<file path="config.mk">
export PLATFORM = ihp-sg13g2
export DESIGN_NAME = cc_pwm_timebase_flat
export DESIGN_NICKNAME = d
export VERILOG_FILES = /design/src/rtl/cc_pwm_timebase_pkg.sv /design/src/rtl/cc_pwm_timebase_if.sv /design/src/rtl/cc_pwm_prescaler.sv /design/src/rtl/cc_pwm_timebase.sv /design/src/flat_wrapper.sv
export SDC_FILE = /design/constraint.sdc
export NUM_CORES = 1
export LEC_CHECK = 0
export BUFFER_PORTS_ARGS = -buffer_cell sg13g2_buf_2
export CAP_MARGIN = 20
export CORE_AREA = 25 25 140 143
export CTS_CLUSTER_DIAMETER = 50
export DETAILED_ROUTE_END_ITERATION = 16
export DIE_AREA = 0 0 165 168
export PLACE_DENSITY = 0.65
export SYNTH_ARGS = -nofsm -noshare
export SYNTH_HDL_FRONTEND = slang
export SYNTH_SLANG_ARGS = --single-unit
</file>
<file path="constraint.sdc">
create_clock -name CC_PWMTIMEBASE_CLOCK_50 -period 1.5 [get_ports CC_PWMTIMEBASE_CLOCK_50]
set_input_delay 0.075 -clock CC_PWMTIMEBASE_CLOCK_50 [delete_from_list [all_inputs] [get_ports CC_PWMTIMEBASE_CLOCK_50]]
set_output_delay 0.075 -clock CC_PWMTIMEBASE_CLOCK_50 [all_outputs]
set_load 0.02 [all_outputs]
</file>
<file path="src/rtl/cc_pwm_timebase_pkg.sv">
// rtl/cc_pwm_timebase_pkg.sv - shared state encoding and default sizes for the PWM timebase
//
// Purpose : single home for the timebase FSM encoding and the default bus,
//           prescaler width and divider constants used by the interface,
//           the prescaler and the top.
// Ports   : none (package).

package cc_pwm_timebase_pkg;

  // Run-state of the timebase. STOPPING keeps counting until the current
  // period finishes so the PWM output is never cut short mid-period.
  typedef enum logic [1:0] {
    CC_IDLE     = 2'd0,
    CC_RUN      = 2'd1,
    CC_STOPPING = 2'd2
  } ccPwmState_t;

  localparam int CC_DEFAULT_DATAWIDTH         = 8;
  localparam int CC_DEFAULT_PRESCALER_WIDTH   = 16;
  // 50 clocks per tick gives a 1 MHz tick from the 50 MHz system clock.
  localparam int CC_DEFAULT_PRESCALER_DIVIDER = 50;

endpackage

</file>
<file path="src/rtl/cc_pwm_timebase_if.sv">
// rtl/cc_pwm_timebase_if.sv - control/observation bundle between the PWM timebase and its user
//
// Purpose : groups the run/load controls, the requested duty/period and the
//           comparator-facing outputs of cc_pwm_timebase.
// Ports   : none; signals
//   CC_PWMTIMEBASE_enable_In        run request (level)
//   CC_PWMTIMEBASE_load_In          one-cycle strobe, captures duty/period into shadow
//   CC_PWMTIMEBASE_duty_InBUS       requested high time in ticks
//   CC_PWMTIMEBASE_period_InBUS     requested period P (period lasts P+1 ticks)
//   CC_PWMTIMEBASE_count_OutBUS     counter, comparator A
//   CC_PWMTIMEBASE_duty_OutBUS      committed threshold, comparator B
//   CC_PWMTIMEBASE_zeroDuty_Out     committed duty is 0
//   CC_PWMTIMEBASE_periodStart_Out  one-cycle pulse at each period start
//   CC_PWMTIMEBASE_loadAck_Out      one-cycle pulse when the shadow is committed
//   CC_PWMTIMEBASE_pending_Out      shadow value waiting for commit
//   CC_PWMTIMEBASE_running_Out      timebase in RUN or STOPPING
// Modports: master = controller side, slave = timebase side.

interface cc_pwm_timebase_if
  import cc_pwm_timebase_pkg::*;
#(
  parameter int NUMBER_DATAWIDTH = CC_DEFAULT_DATAWIDTH
);

  logic                        CC_PWMTIMEBASE_enable_In;
  logic                        CC_PWMTIMEBASE_load_In;
  logic [NUMBER_DATAWIDTH-1:0] CC_PWMTIMEBASE_duty_InBUS;
  logic [NUMBER_DATAWIDTH-1:0] CC_PWMTIMEBASE_period_InBUS;
  logic [NUMBER_DATAWIDTH-1:0] CC_PWMTIMEBASE_count_OutBUS;
  logic [NUMBER_DATAWIDTH-1:0] CC_PWMTIMEBASE_duty_OutBUS;
  logic                        CC_PWMTIMEBASE_zeroDuty_Out;
  logic                        CC_PWMTIMEBASE_periodStart_Out;
  logic                        CC_PWMTIMEBASE_loadAck_Out;
  logic                        CC_PWMTIMEBASE_pending_Out;
  logic                        CC_PWMTIMEBASE_running_Out;

  modport master (
    output CC_PWMTIMEBASE_enable_In,
    output CC_PWMTIMEBASE_load_In,
    output CC_PWMTIMEBASE_duty_InBUS,
    output CC_PWMTIMEBASE_period_InBUS,
    input  CC_PWMTIMEBASE_count_OutBUS,
    input  CC_PWMTIMEBASE_duty_OutBUS,
    input  CC_PWMTIMEBASE_zeroDuty_Out,
    input  CC_PWMTIMEBASE_periodStart_Out,
    input  CC_PWMTIMEBASE_loadAck_Out,
    input  CC_PWMTIMEBASE_pending_Out,
    input  CC_PWMTIMEBASE_running_Out
  );

  modport slave (
    input  CC_PWMTIMEBASE_enable_In,
    input  CC_PWMTIMEBASE_load_In,
    input  CC_PWMTIMEBASE_duty_InBUS,
    input  CC_PWMTIMEBASE_period_InBUS,
    output CC_PWMTIMEBASE_count_OutBUS,
    output CC_PWMTIMEBASE_duty_OutBUS,
    output CC_PWMTIMEBASE_zeroDuty_Out,
    output CC_PWMTIMEBASE_periodStart_Out,
    output CC_PWMTIMEBASE_loadAck_Out,
    output CC_PWMTIMEBASE_pending_Out,
    output CC_PWMTIMEBASE_running_Out
  );

endinterface

</file>
<file path="src/rtl/cc_pwm_prescaler.sv">
// rtl/cc_pwm_prescaler.sv - tick generator dividing the system clock for the PWM counter
//
// Purpose : counts 0..PRESCALER_DIVIDER-1 while run is high and flags the
//           last count as the counter tick; held at 0 while run is low so
//           every run starts with a full-length first tick.
// Ports   :
//   clk   in   system clock, rising edge
//   rst   in   asynchronous active-high reset
//   run   in   timebase is RUN or STOPPING
//   tick  out  high on the cycle the prescaler sits at DIVIDER-1

module cc_pwm_prescaler
  import cc_pwm_timebase_pkg::*;
#(
  parameter int PRESCALER_WIDTH   = CC_DEFAULT_PRESCALER_WIDTH,
  parameter int PRESCALER_DIVIDER = CC_DEFAULT_PRESCALER_DIVIDER
) (
  input  logic clk,
  input  logic rst,
  input  logic run,
  output logic tick
);

  localparam logic [PRESCALER_WIDTH-1:0] LAST_COUNT = PRESCALER_WIDTH'(PRESCALER_DIVIDER - 1);

  logic [PRESCALER_WIDTH-1:0] preCount;

  always_ff @(posedge clk or posedge rst) begin
    if (rst) begin
      preCount <= '0;
    end else if (!run || (preCount == LAST_COUNT)) begin
      preCount <= '0;
    end else begin
      preCount <= preCount + PRESCALER_WIDTH'(1);
    end
  end

  // With a divider of 1 LAST_COUNT is 0, so tick stays high for every run cycle.
  assign tick = run && (preCount == LAST_COUNT);

endmodule

</file>
<file path="src/rtl/cc_pwm_timebase.sv">
// rtl/cc_pwm_timebase.sv - PWM timebase with duty/period shadow committed on period boundaries
//
// Purpose : prescaled up-counter (comparator A) and committed duty threshold
//           (comparator B). Duty/period loads land in a shadow and become
//           active only at a period start, so the PWM never glitches. A
//           requested duty D is encoded as threshold D-1 (A <= B gives D high
//           ticks), clamped to P for 100 %, with D=0 flagged on zeroDuty.
// Ports   :
//   CC_PWMTIMEBASE_CLOCK_50      in  system clock, rising edge
//   CC_PWMTIMEBASE_RESET_InHigh  in  asynchronous active-high reset
//   pwmBus                       slave modport of cc_pwm_timebase_if
//                                (controls in, registered counter/threshold/status out)

module cc_pwm_timebase
  import cc_pwm_timebase_pkg::*;
#(
  parameter int NUMBER_DATAWIDTH  = CC_DEFAULT_DATAWIDTH,
  parameter int PRESCALER_WIDTH   = CC_DEFAULT_PRESCALER_WIDTH,
  parameter int PRESCALER_DIVIDER = CC_DEFAULT_PRESCALER_DIVIDER
) (
  input  logic             CC_PWMTIMEBASE_CLOCK_50,
  input  logic             CC_PWMTIMEBASE_RESET_InHigh,
  cc_pwm_timebase_if.slave pwmBus
);

  localparam int W = NUMBER_DATAWIDTH;

  typedef struct packed {
    logic         zero;
    logic [W-1:0] threshold;
  } dutyCode_t;

  // Threshold for the A <= B comparator. The clamp is judged against the
  // period that is committed together with this duty, not the active one.
  function automatic dutyCode_t encodeDuty(input logic [W-1:0] reqDuty,
                                           input logic [W-1:0] reqPeriod);
    dutyCode_t    code;
    logic [W-1:0] dutyMinusOne;
    dutyMinusOne = reqDuty - W'(1);
    code.zero    = (reqDuty == '0);
    if (reqDuty == '0) begin
      code.threshold = '0;
    end else if (dutyMinusOne > reqPeriod) begin
      code.threshold = reqPeriod;
    end else begin
      code.threshold = dutyMinusOne;
    end
    return code;
  endfunction

  ccPwmState_t  state;
  logic [W-1:0] count;
  logic [W-1:0] committedPeriod;
  logic [W-1:0] dutyReg;
  logic         zeroDutyReg;
  logic [W-1:0] shadowDuty;
  logic [W-1:0] shadowPeriod;
  logic         pendingReg;
  logic         periodStartReg;
  logic         loadAckReg;
  logic         runningReg;

  logic         enable;
  logic         load;
  logic         active;
  logic         tick;
  logic         wrap;
  logic         startFromIdle;
  logic         stopAtWrap;
  logic         periodBegins;
  logic         commitNow;
  dutyCode_t    shadowCode;

  assign enable = pwmBus.CC_PWMTIMEBASE_enable_In;
  assign load   = pwmBus.CC_PWMTIMEBASE_load_In;
  assign active = (state != CC_IDLE);

  cc_pwm_prescaler #(
    .PRESCALER_WIDTH  (PRESCALER_WIDTH),
    .PRESCALER_DIVIDER(PRESCALER_DIVIDER)
  ) prescaler (
    .clk (CC_PWMTIMEBASE_CLOCK_50),
    .rst (CC_PWMTIMEBASE_RESET_InHigh),
    .run (active),
    .tick(tick)
  );

  // A wrap that ends a STOPPING period goes back to IDLE instead of starting
  // a new period: no periodStart pulse, and any pending shadow waits for
  // the next IDLE->RUN start.
  assign wrap          = tick && (count == committedPeriod);
  assign startFromIdle = (state == CC_IDLE) && enable;
  assign stopAtWrap    = (state == CC_STOPPING) && !enable && wrap;
  assign periodBegins  = startFromIdle || (wrap && !stopAtWrap);
  assign commitNow     = periodBegins && pendingReg;
  assign shadowCode    = encodeDuty(shadowDuty, shadowPeriod);

  always_ff @(posedge CC_PWMTIMEBASE_CLOCK_50 or posedge CC_PWMTIMEBASE_RESET_InHigh) begin
    if (CC_PWMTIMEBASE_RESET_InHigh) begin
      state           <= CC_IDLE;
      count           <= '0;
      committedPeriod <= '1;
      dutyReg         <= '0;
      zeroDutyReg     <= 1'b1;
      shadowDuty      <= '0;
      shadowPeriod    <= '1;
      pendingReg      <= 1'b0;
      periodStartReg  <= 1'b0;
      loadAckReg      <= 1'b0;
      runningReg      <= 1'b0;
    end else begin
      periodStartReg <= periodBegins;
      loadAckReg     <= commitNow;

      case (state)
        CC_IDLE: begin
          if (enable) begin
            state      <= CC_RUN;
            runningReg <= 1'b1;
          end
        end
        CC_RUN: begin
          if (!enable) begin
            state <= CC_STOPPING;
          end
        end
        CC_STOPPING: begin
          // Re-enable resumes in place; the count is never restarted.
          if (enable) begin
            state <= CC_RUN;
          end else if (wrap) begin
            state      <= CC_IDLE;
            runningReg <= 1'b0;
          end
        end
        default: begin
          state      <= CC_IDLE;
          runningReg <= 1'b0;
        end
      endcase

      if (startFromIdle || wrap) begin
        count <= '0;
      end else if (tick) begin
        count <= count + W'(1);
      end

      if (commitNow) begin
        committedPeriod <= shadowPeriod;
        dutyReg         <= shadowCode.threshold;
        zeroDutyReg     <= shadowCode.zero;
        pendingReg      <= 1'b0;
      end

      // Placed after the commit so a load on a boundary edge commits the
      // older shadow first and leaves the new value pending.
      if (load) begin
        shadowDuty   <= pwmBus.CC_PWMTIMEBASE_duty_InBUS;
        shadowPeriod <= pwmBus.CC_PWMTIMEBASE_period_InBUS;
        pendingReg   <= 1'b1;
      end
    end
  end

  assign pwmBus.CC_PWMTIMEBASE_count_OutBUS    = count;
  assign pwmBus.CC_PWMTIMEBASE_duty_OutBUS     = dutyReg;
  assign pwmBus.CC_PWMTIMEBASE_zeroDuty_Out    = zeroDutyReg;
  assign pwmBus.CC_PWMTIMEBASE_periodStart_Out = periodStartReg;
  assign pwmBus.CC_PWMTIMEBASE_loadAck_Out     = loadAckReg;
  assign pwmBus.CC_PWMTIMEBASE_pending_Out     = pendingReg;
  assign pwmBus.CC_PWMTIMEBASE_running_Out     = runningReg;

endmodule

</file>
<file path="src/flat_wrapper.sv">
// flat-port wrapper written by rule: the top's interface ports become plain ports
module cc_pwm_timebase_flat import cc_pwm_timebase_pkg::*;
#(
  parameter int NUMBER_DATAWIDTH  = CC_DEFAULT_DATAWIDTH,
  parameter int PRESCALER_WIDTH   = CC_DEFAULT_PRESCALER_WIDTH,
  parameter int PRESCALER_DIVIDER = CC_DEFAULT_PRESCALER_DIVIDER
)
  (CC_PWMTIMEBASE_CLOCK_50, CC_PWMTIMEBASE_RESET_InHigh, pwmBus_CC_PWMTIMEBASE_enable_In, pwmBus_CC_PWMTIMEBASE_load_In, pwmBus_CC_PWMTIMEBASE_duty_InBUS, pwmBus_CC_PWMTIMEBASE_period_InBUS, pwmBus_CC_PWMTIMEBASE_count_OutBUS, pwmBus_CC_PWMTIMEBASE_duty_OutBUS, pwmBus_CC_PWMTIMEBASE_zeroDuty_Out, pwmBus_CC_PWMTIMEBASE_periodStart_Out, pwmBus_CC_PWMTIMEBASE_loadAck_Out, pwmBus_CC_PWMTIMEBASE_pending_Out, pwmBus_CC_PWMTIMEBASE_running_Out);
  cc_pwm_timebase_if #(.NUMBER_DATAWIDTH(NUMBER_DATAWIDTH)) pwmBus_i ();
  input  logic CC_PWMTIMEBASE_CLOCK_50;
  input  logic CC_PWMTIMEBASE_RESET_InHigh;
  input wire logic [$bits(pwmBus_i.CC_PWMTIMEBASE_enable_In)-1:0] pwmBus_CC_PWMTIMEBASE_enable_In;
  input wire logic [$bits(pwmBus_i.CC_PWMTIMEBASE_load_In)-1:0] pwmBus_CC_PWMTIMEBASE_load_In;
  input wire logic [$bits(pwmBus_i.CC_PWMTIMEBASE_duty_InBUS)-1:0] pwmBus_CC_PWMTIMEBASE_duty_InBUS;
  input wire logic [$bits(pwmBus_i.CC_PWMTIMEBASE_period_InBUS)-1:0] pwmBus_CC_PWMTIMEBASE_period_InBUS;
  output wire logic [$bits(pwmBus_i.CC_PWMTIMEBASE_count_OutBUS)-1:0] pwmBus_CC_PWMTIMEBASE_count_OutBUS;
  output wire logic [$bits(pwmBus_i.CC_PWMTIMEBASE_duty_OutBUS)-1:0] pwmBus_CC_PWMTIMEBASE_duty_OutBUS;
  output wire logic [$bits(pwmBus_i.CC_PWMTIMEBASE_zeroDuty_Out)-1:0] pwmBus_CC_PWMTIMEBASE_zeroDuty_Out;
  output wire logic [$bits(pwmBus_i.CC_PWMTIMEBASE_periodStart_Out)-1:0] pwmBus_CC_PWMTIMEBASE_periodStart_Out;
  output wire logic [$bits(pwmBus_i.CC_PWMTIMEBASE_loadAck_Out)-1:0] pwmBus_CC_PWMTIMEBASE_loadAck_Out;
  output wire logic [$bits(pwmBus_i.CC_PWMTIMEBASE_pending_Out)-1:0] pwmBus_CC_PWMTIMEBASE_pending_Out;
  output wire logic [$bits(pwmBus_i.CC_PWMTIMEBASE_running_Out)-1:0] pwmBus_CC_PWMTIMEBASE_running_Out;
  assign pwmBus_i.CC_PWMTIMEBASE_enable_In = pwmBus_CC_PWMTIMEBASE_enable_In;
  assign pwmBus_i.CC_PWMTIMEBASE_load_In = pwmBus_CC_PWMTIMEBASE_load_In;
  assign pwmBus_i.CC_PWMTIMEBASE_duty_InBUS = pwmBus_CC_PWMTIMEBASE_duty_InBUS;
  assign pwmBus_i.CC_PWMTIMEBASE_period_InBUS = pwmBus_CC_PWMTIMEBASE_period_InBUS;
  assign pwmBus_CC_PWMTIMEBASE_count_OutBUS = pwmBus_i.CC_PWMTIMEBASE_count_OutBUS;
  assign pwmBus_CC_PWMTIMEBASE_duty_OutBUS = pwmBus_i.CC_PWMTIMEBASE_duty_OutBUS;
  assign pwmBus_CC_PWMTIMEBASE_zeroDuty_Out = pwmBus_i.CC_PWMTIMEBASE_zeroDuty_Out;
  assign pwmBus_CC_PWMTIMEBASE_periodStart_Out = pwmBus_i.CC_PWMTIMEBASE_periodStart_Out;
  assign pwmBus_CC_PWMTIMEBASE_loadAck_Out = pwmBus_i.CC_PWMTIMEBASE_loadAck_Out;
  assign pwmBus_CC_PWMTIMEBASE_pending_Out = pwmBus_i.CC_PWMTIMEBASE_pending_Out;
  assign pwmBus_CC_PWMTIMEBASE_running_Out = pwmBus_i.CC_PWMTIMEBASE_running_Out;
  cc_pwm_timebase #(.NUMBER_DATAWIDTH(NUMBER_DATAWIDTH), .PRESCALER_WIDTH(PRESCALER_WIDTH), .PRESCALER_DIVIDER(PRESCALER_DIVIDER)) u_core (.CC_PWMTIMEBASE_CLOCK_50(CC_PWMTIMEBASE_CLOCK_50), .CC_PWMTIMEBASE_RESET_InHigh(CC_PWMTIMEBASE_RESET_InHigh), .pwmBus(pwmBus_i));
endmodule
</file>
-- Word-level counts from Yosys, hierarchy flattened
Cells that the tools add are included.
- bits in registers: 63
- output and inout bits: 21
- add/subtract/negate cells: 3
- magnitude comparators: 1
- eq/ne operators: 9
- muxes and demuxes: 16
- bitwise gates (word level): 1
- reductions and logical operators: 20
- operator list (kind ; count):
    8-bit 2-to-1 mux ; 4
    16-bit by 1-bit adder with 16-bit output, second input constant ; 1
    16-bit by 6-bit equality test with 1-bit output, second input constant ; 1
    16-bit 2-to-1 mux ; 1
    8-bit by 1-bit adder with 8-bit output, second input constant ; 1
    8-bit equality test ; 1
    8-bit greater-than comparator ; 1
    8-bit zero test ; 1
    2-bit 2-to-1 mux ; 4
    8-bit by 1-bit subtractor with 8-bit output, second input constant ; 1
    1-bit logical AND ; 7
    2-bit != test, second input constant ; 3
    2-bit one-hot mux with 3 select lines ; 1
    2-bit nonzero test ; 3
    1-bit 2-to-1 mux ; 5
    4-bit AND reduction ; 1
    1-bit zero test ; 3
    1-bit logical OR ; 3
    3-bit by 2-bit != test with 1-bit output, second input constant ; 1
    1-bit one-hot mux with 3 select lines ; 1
    3-bit AND reduction ; 1
    2-bit by 1-bit equality test with 1-bit output, second input constant ; 1
    2-bit equality test, second input constant ; 1
    2-bit zero test ; 1
    2 further kinds ; 2

-- Logic depth before layout (Yosys ltp)
Gate-level depths: netlist of the first run.
- depth in word-level cells: 10
- gate-level depth with buffers: 10

-- Cells and area by module
From an unflattened synthesis of the first run, not the netlist that was laid out.
- cell total of the unflattened synthesis: 340
- area, all modules: 6049.2 um2
- by module, submodules not included (module ; instances ; cells each ; area each (um2)):
    cc_pwm_timebase ; 1 ; 253 ; 4512.4
    cc_pwm_prescaler ; 1 ; 87 ; 1536.8

-- Worst setup path after synthesis of the first run
OpenSTA, ideal clock, no wires.
- path kind: register to register
- from: register u_core.prescaler.preCount[2]
- to: register u_core.dutyReg[0] (netlist: u_core.pwmBus.CC_PWMTIMEBASE_duty_OutBUS[0])
- library setup time: 0.123 ns
- arrival time: 1.312 ns
- data required time: 1.377 ns
- path slack: 0.065 ns
- cell stages (with the launch flop): 11
- buffers on the path: 1
- cell sequence: dfrbpq_1 > or4_1 > nor4_2 > nand4_1 > a22oi_1 > nand2_2 > inv_4 > buf_8 > and2_1 > o21ai_1 > nand3_1
- cells in the longest elaborated chain, start to end: 8
- ends and longest elaborated chain (what ; line ; source):
    from (decl) ; cc_pwm_prescaler.sv:26 ; logic [PRESCALER_WIDTH-1:0] preCount;
    from (signal assigned) ; cc_pwm_prescaler.sv:34 ; preCount <= preCount + PRESCALER_WIDTH'(1);
    16-bit by 6-bit equality test with 1-bit output * ; cc_pwm_prescaler.sv:39 ; assign tick = run && (preCount == LAST_COUNT);
    1-bit logical AND * ; cc_pwm_prescaler.sv:39 ;
    1-bit logical AND * ; cc_pwm_timebase.sv:91 ; assign wrap = tick && (count == committedPeriod);
    1-bit logical AND ; cc_pwm_timebase.sv:93 ; assign stopAtWrap = (state == CC_STOPPING) && !enable && wrap;
    1-bit zero test ; cc_pwm_timebase.sv:94 ; assign periodBegins = startFromIdle || (wrap && !stopAtWrap);
    1-bit logical AND * ; cc_pwm_timebase.sv:94 ;
    1-bit logical OR * ; cc_pwm_timebase.sv:94 ;
    net u_core.periodBegins ; cc_pwm_timebase.sv:70 ; logic periodBegins;
    1-bit logical AND * ; cc_pwm_timebase.sv:95 ; assign commitNow = periodBegins && pendingReg;
    to (signal assigned) ; cc_pwm_timebase.sv:150 ; dutyReg <= shadowCode.threshold;
    to (decl) ; cc_pwm_timebase.sv:54 ; logic [W-1:0] dutyReg;
The timed path passes the listed nets; every way through them passes the cells marked *.
A chain may end at the register's enable or synchronous reset.

-- Worst setup path after layout of the first run
- from: register u_core.prescaler.preCount[3]
- to: register u_core.count[3] (netlist: u_core.pwmBus.CC_PWMTIMEBASE_count_OutBUS[3])
- cells in the longest elaborated chain, start to end: 5
- elaborated cells between the ends (all ways): 6
- ends and longest elaborated chain (what ; line ; source):
    16-bit by 6-bit equality test with 1-bit output * ; cc_pwm_prescaler.sv:39 ;
    1-bit logical AND * ; cc_pwm_prescaler.sv:39 ;
    1-bit logical AND ; cc_pwm_timebase.sv:91 ;
    1-bit logical OR ; cc_pwm_timebase.sv:142 ; if (startFromIdle || wrap) begin
    8-bit 2-to-1 mux or 2-bit nonzero test (tied branches) ; -- ;
    to (signal assigned) ; cc_pwm_timebase.sv:145 ; count <= count + W'(1);
    to (decl) ; cc_pwm_timebase.sv:52 ; logic [W-1:0] count;
Every way passes the cells marked *; elsewhere a longest branch is shown, timed or not.

==> results of run 1 <==
-- how the worst min path moves through the flow --
stage | slack, ns | startpoint | cells past startpoint | to
2_1_floorplan | 0.13 | pwmBus_CC_PWMTIMEBASE_enable_In | 1 | u_core.state[1]
3_3_place_gp | 0.21 | pwmBus_CC_PWMTIMEBASE_period_InBUS[6] | 2 | u_core.shadowPeriod[6]
3_5_place_dp | 0.21 | pwmBus_CC_PWMTIMEBASE_period_InBUS[5] | 2 | u_core.shadowPeriod[5]
4_1_cts | 0.07 | CC_PWMTIMEBASE_RESET_InHigh | 2 | u_core.prescaler.preCount[0]
5_1_grt | 0.08 | CC_PWMTIMEBASE_RESET_InHigh | 2 | u_core.prescaler.preCount[0]
6_report | 0.08 | CC_PWMTIMEBASE_RESET_InHigh | 2 | u_core.prescaler.preCount[0]
-- cells by family (layout without fill, tap and decap cells) --
kind of cell	count (synthesis)	in the layout
AOI/OAI and AO/OA	48	48
xor gates and xnor gates	33	33
buffers and inverters	27	157
DFF	63	63
muxes	13	13
and+or+nand+nor	144	144
-- through the flow --
stage | setup slack, ns | cells | hold WS, ns | TNS, ns | power, mW
6_report | 0.0739 | 458 | 0.0846 | 0 | 4.59
5_1_grt | -0.0658 | 458 | 0.0794 | -0.497 | 4.79
4_1_cts | 0.00311 | 452 | 0.0706 | 0 | 4.59
3_5_place_dp | -0.0303 | 412 | 0.214 | -0.101 | 3.29
3_3_place_gp | -0.00641 | 411 | 0.212 | -0.00641 | 3.27
2_1_floorplan | 0.0654 | 328 | 0.128 | 0 | 3.05
-- power by group --
| group | internal, mW | total [mW] | switching, mW |
|---|---|---|---|
| Combinational | 0.336 | 0.681 | 0.345 |
| Sequential | 2.54 | 2.65 | 0.110 |
| Clock | 0.804 | 1.25 | 0.451 |
| Total | 3.68 | 4.59 | 0.906 |
-- registers in the layout, indices dropped and copies added (netlist names) --
name,cells
u_core.committedPeriod,8
u_core.prescaler.preCount,16
u_core.pwmBus.CC_PWMTIMEBASE_count_OutBUS,8
u_core.pwmBus.CC_PWMTIMEBASE_duty_OutBUS,8
u_core.pwmBus.CC_PWMTIMEBASE_loadAck_Out,1
u_core.pwmBus.CC_PWMTIMEBASE_pending_Out,1
u_core.pwmBus.CC_PWMTIMEBASE_periodStart_Out,1
u_core.pwmBus.CC_PWMTIMEBASE_running_Out,1
u_core.pwmBus.CC_PWMTIMEBASE_zeroDuty_Out,1
u_core.shadowDuty,8
u_core.shadowPeriod,8
u_core.state,2
-- cells in the mapped netlist, drive strengths merged --
library cell  instances
or3                   1
or2                   2
dfrbpq               63
nand3                16
xnor2                20
nor2                 54
inv                  14
and3                  2
or4                   2
a22oi                 1
a221oi                1
nand2                24
o21ai                16
and4                  4
a21o                 10
mux2                 13
nor3                  8
nand4                13
nor2b                 2
and2                  6
buf                  13
nand3b                3
nor4                  6
xor2                 13
nand2b                1
a21oi                20
-- routing by layer --
layer,part of all wire (%),vias to the layer above,wire [um],track usage (%)
Metal1,-,1435,-,-
Metal2,53,1192,5650,13.4
Metal3,44,34,4710,9.10
Metal4,2.2,0,229,0
Metal5,0,-,0,0
-- final cells by class --
class | instances | area (sq um)
multi-input cells | 238 | 2530
inverters | 14 | 81.6
clock buffers | 17 | 392
clock inverters | 1 | 5.44
fillers | 699 | 5590
flip-flops and latches | 63 | 3090
repair buffers | 125 | 1270
-- worst reg2reg max path, delay by kind of cell (launching register included) --
family | cells | stage delay [ns]
simple gates | 5 | 0.67
buf+inv | 2 | 0.23
flops | 1 | 0.18
compound gates | 1 | 0.14
xor+xnor | 1 | 0.09
-- what timing repair did --
item / in CTS / in global routing
pin swaps: 3 / 20
endpoints found under the setup margin: 8 / 25
setup buffers: 1 / 6
hold buffers: 21 / 0
endpoints found under the hold margin: 19 / 0
gates resized for setup: 1 / 17
==> reports/qor_table.md, run 1 <==
| Item | Reported |
|---|---|
| Effective utilization at floorplan | 44.8% |
| Setup slack on the worst flop-to-flop path | 0.07 ns |
| Number of buffers added by the clock tree synthesis step | 17 |
| Initial DRC count | 142 |
| Overall die area | 27700 sq um |
| Area inside the core boundary | 13000 sq um |
| Arr. time, crit path | 1.63 ns |
| Mux cell area share after synthesis | 4.07% |
| Cell with the biggest individual delay on the critical path | sg13g2_or4_1 |
| Area growth from synthesis to final layout | 27.0% |
| Kind of capture point of the worst setup path | register |
| Combinational family with the most area after synthesis | simple AND/OR/NAND/NOR gates |
| Post-layout minimum cycle time | 1.43 ns |
| Global-route wire length before repair | 17400 um |
| Largest area contributor in the netlist | sg13g2_dfrbpq_1 |
| Antenna violation net count after detailed routing | 0 |
| Count of buffer and inverter cells on the critical path | 2 |
| TritonCTS clock tree | built |
| Status | complete, but fails checks |
| Bufs on Longest Clock Path | 2 |
| Most common cell on crit path | sg13g2_nand3_1 |
| Kind of critical path | reg -> reg |
| Die outline width | 165 um |
| Worst r2r path cells | 9 |
| Detailed-route wire length | 10600 um |
| R2R Path Start | u_core.prescaler.preCount[3] |
| Clock net sink count | 63 |
| Number of register bits inferred by synthesis | 63 |
| Vias per cell | 5.81 |
| Root Buffer Master | sg13g2_buf_4 |
| Remaining global-route overflow | 0 |
| Leading cell type in the layout, fill and taps excluded | sg13g2_dfrbpq_1 |
| Port-buffer cells | 40 |
| Path category of the worst min-delay check | in -> async |
| Final Max Tran Viols | 0 |
| Final core area utilization | 56.8% |
| Reg-to-Reg End | u_core.pwmBus.CC_PWMTIMEBASE_count_OutBUS[3] |
| Total stage count of the critical path | 9 |
| Clock network latency to the later pin of the worst-skew pair | 0.33 ns |
| Proportion of netlist area held by the largest area contributor | 53.2% |
| Final standard cell area without fillers | 7360 sq um |
| Max transition margin | 90.7% |
| Nature of the critical path startpoint | register |
| Compound-Gate Fraction of Synth Area | 8.35% |
| H-Tree Depth | 4 |
| Via count of the first global-routing pass | 2802 |
| Period utilization | 95.1% |
| Final layout net count | 479 |
| Critical-path cell list | or4_1 > nor4_2 > buf_1 > nand3_1 > a21oi_2 > nand3_1 > buf_2 > xor2_1 > nor2_1 |
| Routed via count | 2661 |
| Maximum number of pins on one net before global-route repair | 17 |
| Final hold violations | 0 |
| Capturing element of the worst setup path | u_core.pwmBus.CC_PWMTIMEBASE_count_OutBUS[3] |
| Sequential cell area fraction in the yosys report | 53.2% |
| Ranking of synthesized cells by area | sg13g2_dfrbpq_1, sg13g2_nor2_1, sg13g2_xnor2_1 |
| Synth cell types | 34 |
| Pins over their fanout limit | 1 |
| Average wire per cell in the routed design | 23.1 um |
| Floorplan row count | 30 |
| Actual transition at the worst max-transition pin | 0.234 ns |
| Num ports | 41 |
| Cell count after synthesis | 328 |
| Layout Skew | 0.00477 ns |
| Clock transition at the registers of the reported paths | 0.03 ns |
| Total global-route track usage | 5.51% |
| Synthesized area per cell | 17.7 sq um |
| Largest stage delay on the critical path | 0.22 ns |
| Endpoint required time on the critical path | 1.70 ns |
| CP max FO | 5 |
| First-pass DRT Iterations | 4 |
| Highest Clock Rate | 701 MHz |
| Placed instance area | 6470 sq um |
| Reported leakage power | 397 nW |
| Maxcap violations | 0 |
| Pwr Density | 623 nW/um^2 |
| CP delay by family, top | simple AND/OR/NAND/NOR gates |
| Final setup violation count | 0 |
| Share of final-layout standard cells stronger than drive strength 1 | 18.3% |
| Failing checks | max-fanout violations |
| Crit path from | u_core.prescaler.preCount[3] |
| Antenna violations before repair | 0 |
| Post-synthesis xor/xnor area fraction | 8.26% |
| RSZ-0062 raised after global routing | yes |
| Well-Tap Cells | 0 |
| Number of warnings printed during yosys synthesis | 1 |
| Summed instance area of the synthesized netlist | 5800 sq um |
| Peak supply drop | 12500 uV |
| Residual DRC count | 0 |
| Weighted congestion at the end of routability-driven global placement | 0.496 |
| Final HPWL DP | 8020 um |
| Post-synthesis simple-gate area fraction | 22.3% |
| Floorplan die height | 168 um |
| Synthesized net count | 348 |
| N_diodes | 0 |
| Commonest cells after routing, fill and taps aside | sg13g2_dfrbpq_1, sg13g2_nor2_1, sg13g2_buf_1 |
Note: power is estimated with default switching activity, not from simulation.
==> run 2: changes to the inputs <==
--- a/config.mk
+++ b/config.mk
@@ -7,11 +7,11 @@
 export LEC_CHECK = 0
 export BUFFER_PORTS_ARGS = -buffer_cell sg13g2_buf_2
 export CAP_MARGIN = 20
-export CORE_AREA = 25 25 140 143
+export CORE_AREA = 25 25 146 137
 export CTS_CLUSTER_DIAMETER = 50
 export DETAILED_ROUTE_END_ITERATION = 16
-export DIE_AREA = 0 0 165 168
-export PLACE_DENSITY = 0.65
+export DIE_AREA = 0 0 171 162
+export PLACE_DENSITY = 0.66
 export SYNTH_ARGS = -nofsm -noshare
 export SYNTH_HDL_FRONTEND = slang
 export SYNTH_SLANG_ARGS = --single-unit
==> reports/qor_table.md, run 2 (synthesis gave the netlist of run 1 again) <==
| Item | Reported |
|---|---|
| Share of final-layout standard cells stronger than drive strength 1 | 19.3% |
| Maximum number of pins on one net before global-route repair | 17 |
| Vias per cell | 5.82 |
| Pins over their fanout limit | 1 |
| Remaining global-route overflow | 0 |
| Endpoint required time on the critical path | 1.71 ns |
| Global-route wire length before repair | 17200 um |
| Final standard cell area without fillers | 7370 sq um |
| Final Max Tran Viols | 0 |
| Routing usage on Metal3 | 9.28% |
| Final HPWL DP | 8030 um |
| Overall die area | 27700 sq um |
| Leading cell type in the layout, fill and taps excluded | sg13g2_dfrbpq_1 |
| RSZ-0062 raised after global routing | yes |
| R2R Path Start | u_core.prescaler.preCount[3] |
| Routed via count | 2653 |
| Average wire per cell in the routed design | 23.1 um |
| Actual transition at the worst max-transition pin | 0.236 ns |
| Antenna violation net count after detailed routing | 0 |
| Final core area utilization | 55.8% |
| Clock transition at the registers of the reported paths | 0.03 ns |
| Peak supply drop | 9930 uV |
| Residual DRC count | 0 |
| Global route hottest layer | Metal2 |
| Final non-filler cell total | 456 |
| Kind of capture point of the worst setup path | register |
| Highest Clock Rate | 692 MHz |
| CP max FO | 5 |
| Metal4 Resource Use GR | 0% |
| Well-Tap Cells | 0 |
| Flip-flop count of the largest register, all copies and words added | 16 |
| Area inside the core boundary | 13200 sq um |
| Failing checks | max-fanout violations |
| Arr. time, crit path | 1.65 ns |
| Final setup violation count | 0 |
| Final layout net count | 477 |
| Period utilization | 96.3% |
| Total global-route track usage | 5.49% |
| GR Layer Usage Metal2 | 13.0% |
| Floorplan row count | 29 |
| Initial DRC count | 222 |
| Reg-to-Reg End | u_core.pwmBus.CC_PWMTIMEBASE_count_OutBUS[7] |
| Number of buffers added by the clock tree synthesis step | 17 |
| Placed instance area | 6470 sq um |
| Max transition margin | 90.6% |
| Cell total after placement | 407 |
| Die outline width | 171 um |
| Final-layout fill cell count | 736 |
| Floorplan die height | 162 um |
| Top register by number of flip-flops | u_core.prescaler.preCount |
| First-pass DRT Iterations | 4 |
| Clock network latency to the later pin of the worst-skew pair | 0.33 ns |
| Port-buffer cells | 40 |
| Setup slack on the worst flop-to-flop path | 0.06 ns |
| Status | complete, but fails checks |
| Post-layout minimum cycle time | 1.44 ns |
| Commonest cells after routing, fill and taps aside | sg13g2_dfrbpq_1, sg13g2_nor2_1, sg13g2_buf_2 |
| N_diodes | 0 |
| Weighted congestion at the end of routability-driven global placement | 0.504 |
| Bufs on Longest Clock Path | 2 |
| Kind of critical path | reg -> reg |
| Maxcap violations | 0 |
| Root Buffer Master | sg13g2_buf_4 |
| Clock net sink count | 63 |
| H-Tree Depth | 4 |
| Design Power | 4.59 mW |
| Number of cells traversed by the worst hold path | 3 |
| Startpoint of the most critical hold path | pwmBus_CC_PWMTIMEBASE_load_In |
| Reported leakage power | 413 nW |
| Nature of the critical path startpoint | register |
| Path category of the worst min-delay check | in -> reg |
| Pwr Density | 623 nW/um^2 |
| Worst-case hold path end point | u_core.shadowPeriod[2] |
| Num ports | 41 |
| Final hold violations | 0 |
| TritonCTS clock tree | built |
| Detailed-route wire length | 10500 um |
| Layout Skew | 0.00443 ns |
| Via count of the first global-routing pass | 2870 |
| Effective utilization at floorplan | 43.9% |
| Area growth from synthesis to final layout | 27.0% |
| Antenna violations before repair | 0 |
| Worst r2r path cells | 9 |
-- run 2: worst max-delay path by stage --
stage | end | start | slack [ns]
floorplan | u_core.pwmBus.CC_PWMTIMEBASE_duty_OutBUS[0] | u_core.prescaler.preCount[2] | 0.07
global placement | u_core.pwmBus.CC_PWMTIMEBASE_duty_OutBUS[4] | u_core.shadowDuty[1] | 0.02
detailed placement | u_core.pwmBus.CC_PWMTIMEBASE_duty_OutBUS[4] | u_core.shadowDuty[1] | -0.01
CTS | u_core.pwmBus.CC_PWMTIMEBASE_duty_OutBUS[2] | u_core.prescaler.preCount[3] | 0.003
global route | u_core.pwmBus.CC_PWMTIMEBASE_duty_OutBUS[5] | u_core.prescaler.preCount[3] | -0.07
finish | u_core.pwmBus.CC_PWMTIMEBASE_count_OutBUS[7] | u_core.prescaler.preCount[3] | 0.06
-- run 2: routing by layer --
layer	share of wire (%)	up-vias	wire, um
Metal3	47	36	4950
Metal2	51	1183	5420
Metal5	0	-	0
Metal1	-	1434	-
Metal4	1.4	0	152
-- run 2: repair_timing --
action                                  CTS  global route
endpoints found under the setup margin    4            26
gates resized for setup                   0            18
pin swaps                                 2            13
hold buffers                             21             0
setup buffers                             3             7
hold endpoints to repair                 19             0
-- run 2: stage by stage --
step	setup TNS [ns]	setup WS (ns)	hold WS, ns
2_1_floorplan	0	0.0654	0.128
3_3_place_gp	0	0.0240	0.212
3_5_place_dp	-0.0350	-0.0131	0.215
4_1_cts	0	0.00299	0.0649
5_1_grt	-0.678	-0.0734	0.0957
6_report	0	0.0558	0.0752
-- run 2: layout make-up --
type                    count  area, sq um  area share (%)
clock buffers              17          392            5.32
clock inverters             1         5.44          0.0739
flip-flops and latches     63         3090            42.0
multi-input cells         238         2530            34.3
inverters                  14         81.6            1.11
repair buffers            123         1270            17.2
-- run 2: critical path: stages (launching register included) --
cell             delay, ns
sg13g2_dfrbpq_2       0.19
sg13g2_or4_1          0.21
sg13g2_nor4_2         0.13
sg13g2_buf_1          0.12
sg13g2_nand3_1        0.11
sg13g2_a21oi_2        0.14
sg13g2_nand3_1        0.14
sg13g2_buf_2          0.11
sg13g2_o21ai_1        0.09
sg13g2_a21oi_1        0.09
-- run 2: report_power, final --
part           switching, mW  total [mW]  internal, mW
clock                  0.455        1.26         0.804
combinational          0.343       0.679         0.336
sequential             0.112        2.65          2.54
total                  0.910        4.59          3.68
==> run 3: changes to the inputs <==
--- a/config.mk
+++ b/config.mk
@@ -8,6 +8,7 @@
 export BUFFER_PORTS_ARGS = -buffer_cell sg13g2_buf_2
 export CAP_MARGIN = 20
 export CORE_AREA = 25 25 146 137
+export CTS_BUF_LIST = sg13g2_buf_8
 export CTS_CLUSTER_DIAMETER = 50
 export DETAILED_ROUTE_END_ITERATION = 16
 export DIE_AREA = 0 0 171 162
==> reports/qor_table.md, run 3 (synthesis gave the netlist of run 1 again) <==
| Item | Reported |
|---|---|
| Setup slack on the worst flop-to-flop path | 0.05 ns |
| Worst-case hold path end point | u_core.shadowDuty[7] |
| Maxcap violations | 0 |
| Pwr Density | 640 nW/um^2 |
| Port-buffer cells | 40 |
| Path category of the worst min-delay check | in -> reg |
| CP max FO | 5 |
| Reg-to-Reg End | u_core.pwmBus.CC_PWMTIMEBASE_count_OutBUS[7] |
| Kind of capture point of the worst setup path | register |
| Global-route wire length before repair | 17100 um |
| Top register by number of flip-flops | u_core.prescaler.preCount |
| Critical-path cell list | or4_1 > nor4_2 > buf_1 > nand3_1 > a21oi_2 > nand3_1 > buf_2 > o21ai_1 > a21oi_1 |
| Via count of the first global-routing pass | 2828 |
| Final setup violation count | 0 |
| Die outline width | 171 um |
| Count of buffer and inverter cells on the critical path | 2 |
| Final-layout fill cell count | 748 |
| Clock transition at the registers of the reported paths | 0.03 ns |
| Final non-filler cell total | 444 |
| Nature of the critical path startpoint | register |
| Maximum number of pins on one net before global-route repair | 17 |
| Most common cell on crit path | sg13g2_nand3_1 |
| Clock net sink count | 63 |
| TritonCTS clock tree | built |
| Final hold violations | 0 |
| Setup TNS | 0 ns |
| Post-layout minimum cycle time | 1.45 ns |
| CP delay by family, top | simple AND/OR/NAND/NOR gates |
| Weighted congestion at the end of routability-driven global placement | 0.504 |
| Initial DRC count | 183 |
| Final Max Tran Viols | 0 |
| Worst Setup Slack post-DPL | -0.0131 ns |
| Status | complete, but fails checks |
| Num ports | 41 |
| Max transition margin | 91.3% |
| Layout Skew | 0.00225 ns |
| First-pass DRT Iterations | 4 |
| Actual transition at the worst max-transition pin | 0.218 ns |
| Worst r2r path cells | 9 |
| Arr. time, crit path | 1.55 ns |
| Clock network latency to the later pin of the worst-skew pair | 0.22 ns |
| Commonest cells after routing, fill and taps aside | sg13g2_dfrbpq_1, sg13g2_nor2_1, sg13g2_buf_2 |
| Detailed-route wire length | 10400 um |
| Number of buffers added by the clock tree synthesis step | 17 |
| Routed via count | 2625 |
| Antenna violation net count after detailed routing | 0 |
| Flip-flop count of the largest register, all copies and words added | 16 |
| N_diodes | 0 |
| Kind of critical path | reg -> reg |
| Crit path from | u_core.prescaler.preCount[3] |
| Leading cell type in the layout, fill and taps excluded | sg13g2_dfrbpq_1 |
| Vias per cell | 5.91 |
| Bufs on Longest Clock Path | 2 |
| Area inside the core boundary | 13200 sq um |
| Length of routed Metal3 wiring | 4890 um |
| Share of final-layout standard cells stronger than drive strength 1 | 20.0% |
| Tightest hold margin | 0.0249 ns |
| Failing checks | max-fanout violations |
| R2R Path Start | u_core.prescaler.preCount[3] |
| Highest Clock Rate | 690 MHz |
| Total global-route track usage | 5.46% |
| Number of cells traversed by the worst hold path | 3 |
| Min setup slack post-route | 0.0504 ns |
| Floorplan die height | 162 um |
| Final HPWL DP | 8030 um |
| Floorplan row count | 29 |
| Final layout net count | 465 |
| Cell total after placement | 407 |
| Residual DRC count | 0 |
| Routed Metal2 length | 5370 um |
| Routed wl Metal4 | 187 um |
| Period utilization | 96.6% |
| RSZ-0062 raised after global routing | yes |
| Antenna violations before repair | 0 |
| Startpoint of the most critical hold path | pwmBus_CC_PWMTIMEBASE_duty_InBUS[7] |
| Root Buffer Master | sg13g2_buf_8 |
| Well-Tap Cells | 0 |
| Area growth from synthesis to final layout | 23.4% |
| Largest stage delay on the critical path | 0.21 ns |
| Remaining global-route overflow | 0 |
| Effective utilization at floorplan | 43.9% |
| Endpoint required time on the critical path | 1.60 ns |
| Reported leakage power | 422 nW |
| Average wire per cell in the routed design | 23.5 um |
| Cell with the biggest individual delay on the critical path | sg13g2_or4_1 |
| Pins over their fanout limit | 1 |
| Peak supply drop | 10300 uV |
| H-Tree Depth | 4 |
| Overall die area | 27700 sq um |
## run 3: worst max-delay path by stage
stage               cells past startpoint                                           end
floorplan                              10   u_core.pwmBus.CC_PWMTIMEBASE_duty_OutBUS[0]
global placement                        8   u_core.pwmBus.CC_PWMTIMEBASE_duty_OutBUS[4]
detailed placement                      8   u_core.pwmBus.CC_PWMTIMEBASE_duty_OutBUS[4]
CTS                                     9   u_core.pwmBus.CC_PWMTIMEBASE_duty_OutBUS[2]
global route                            9  u_core.pwmBus.CC_PWMTIMEBASE_count_OutBUS[7]
finish                                  9  u_core.pwmBus.CC_PWMTIMEBASE_count_OutBUS[7]
## run 3: cell type report
cell class              instances  area (sq um)  area share, %
repair buffers                111          1050           14.7
flip-flops and latches         63          3100           43.3
clock buffers                  17           401           5.60
multi-input cells             238          2520           35.3
clock inverters                 1          5.44         0.0761
inverters                      14          81.6           1.14
## run 3: where the power goes
group / total (mW) / internal, mW / switching, mW
Combinational: 0.642 / 0.307 / 0.335
Sequential: 2.66 / 2.55 / 0.112
Clock: 1.28 / 0.823 / 0.456
Total: 4.58 / 3.68 / 0.903
## run 3: worst register-to-register path: stages, from the launching register on
cell,delay [ns]
sg13g2_dfrbpq_2,0.19
sg13g2_or4_1,0.21
sg13g2_nor4_2,0.13
sg13g2_buf_1,0.12
sg13g2_nand3_1,0.11
sg13g2_a21oi_2,0.14
sg13g2_nand3_1,0.14
sg13g2_buf_2,0.12
sg13g2_o21ai_1,0.09
sg13g2_a21oi_1,0.09
## run 3: what timing repair did
item / CTS / global route
pin swaps: 2 / 13
hold endpoints to repair: 9 / 0
hold buffers: 9 / 0
setup endpoints to repair: 4 / 25
gates resized for setup: 0 / 17
setup buffers: 3 / 7
## run 3: per-stage QoR
| stage | utilization, % | total power [mW] | cell area (sq um) |
|---|---|---|---|
| after floorplan | - | 3.05 | 5800 |
| after global placement | 49.0 | 3.28 | 6470 |
| after detailed placement | 49.0 | 3.30 | 6470 |
| after CTS | 53.3 | 4.60 | 7040 |
| after global routing | 54.2 | 4.78 | 7160 |
| final | 54.2 | 4.58 | 7160 |
## run 3: layer usage
layer	vias to the layer above	GRT usage, %	part of all wire [%]
Metal1	1410	-	-
Metal2	1171	13.1	51
Metal3	42	9.09	47
Metal4	2	0.0649	1.8
Metal5	-	0	0.029
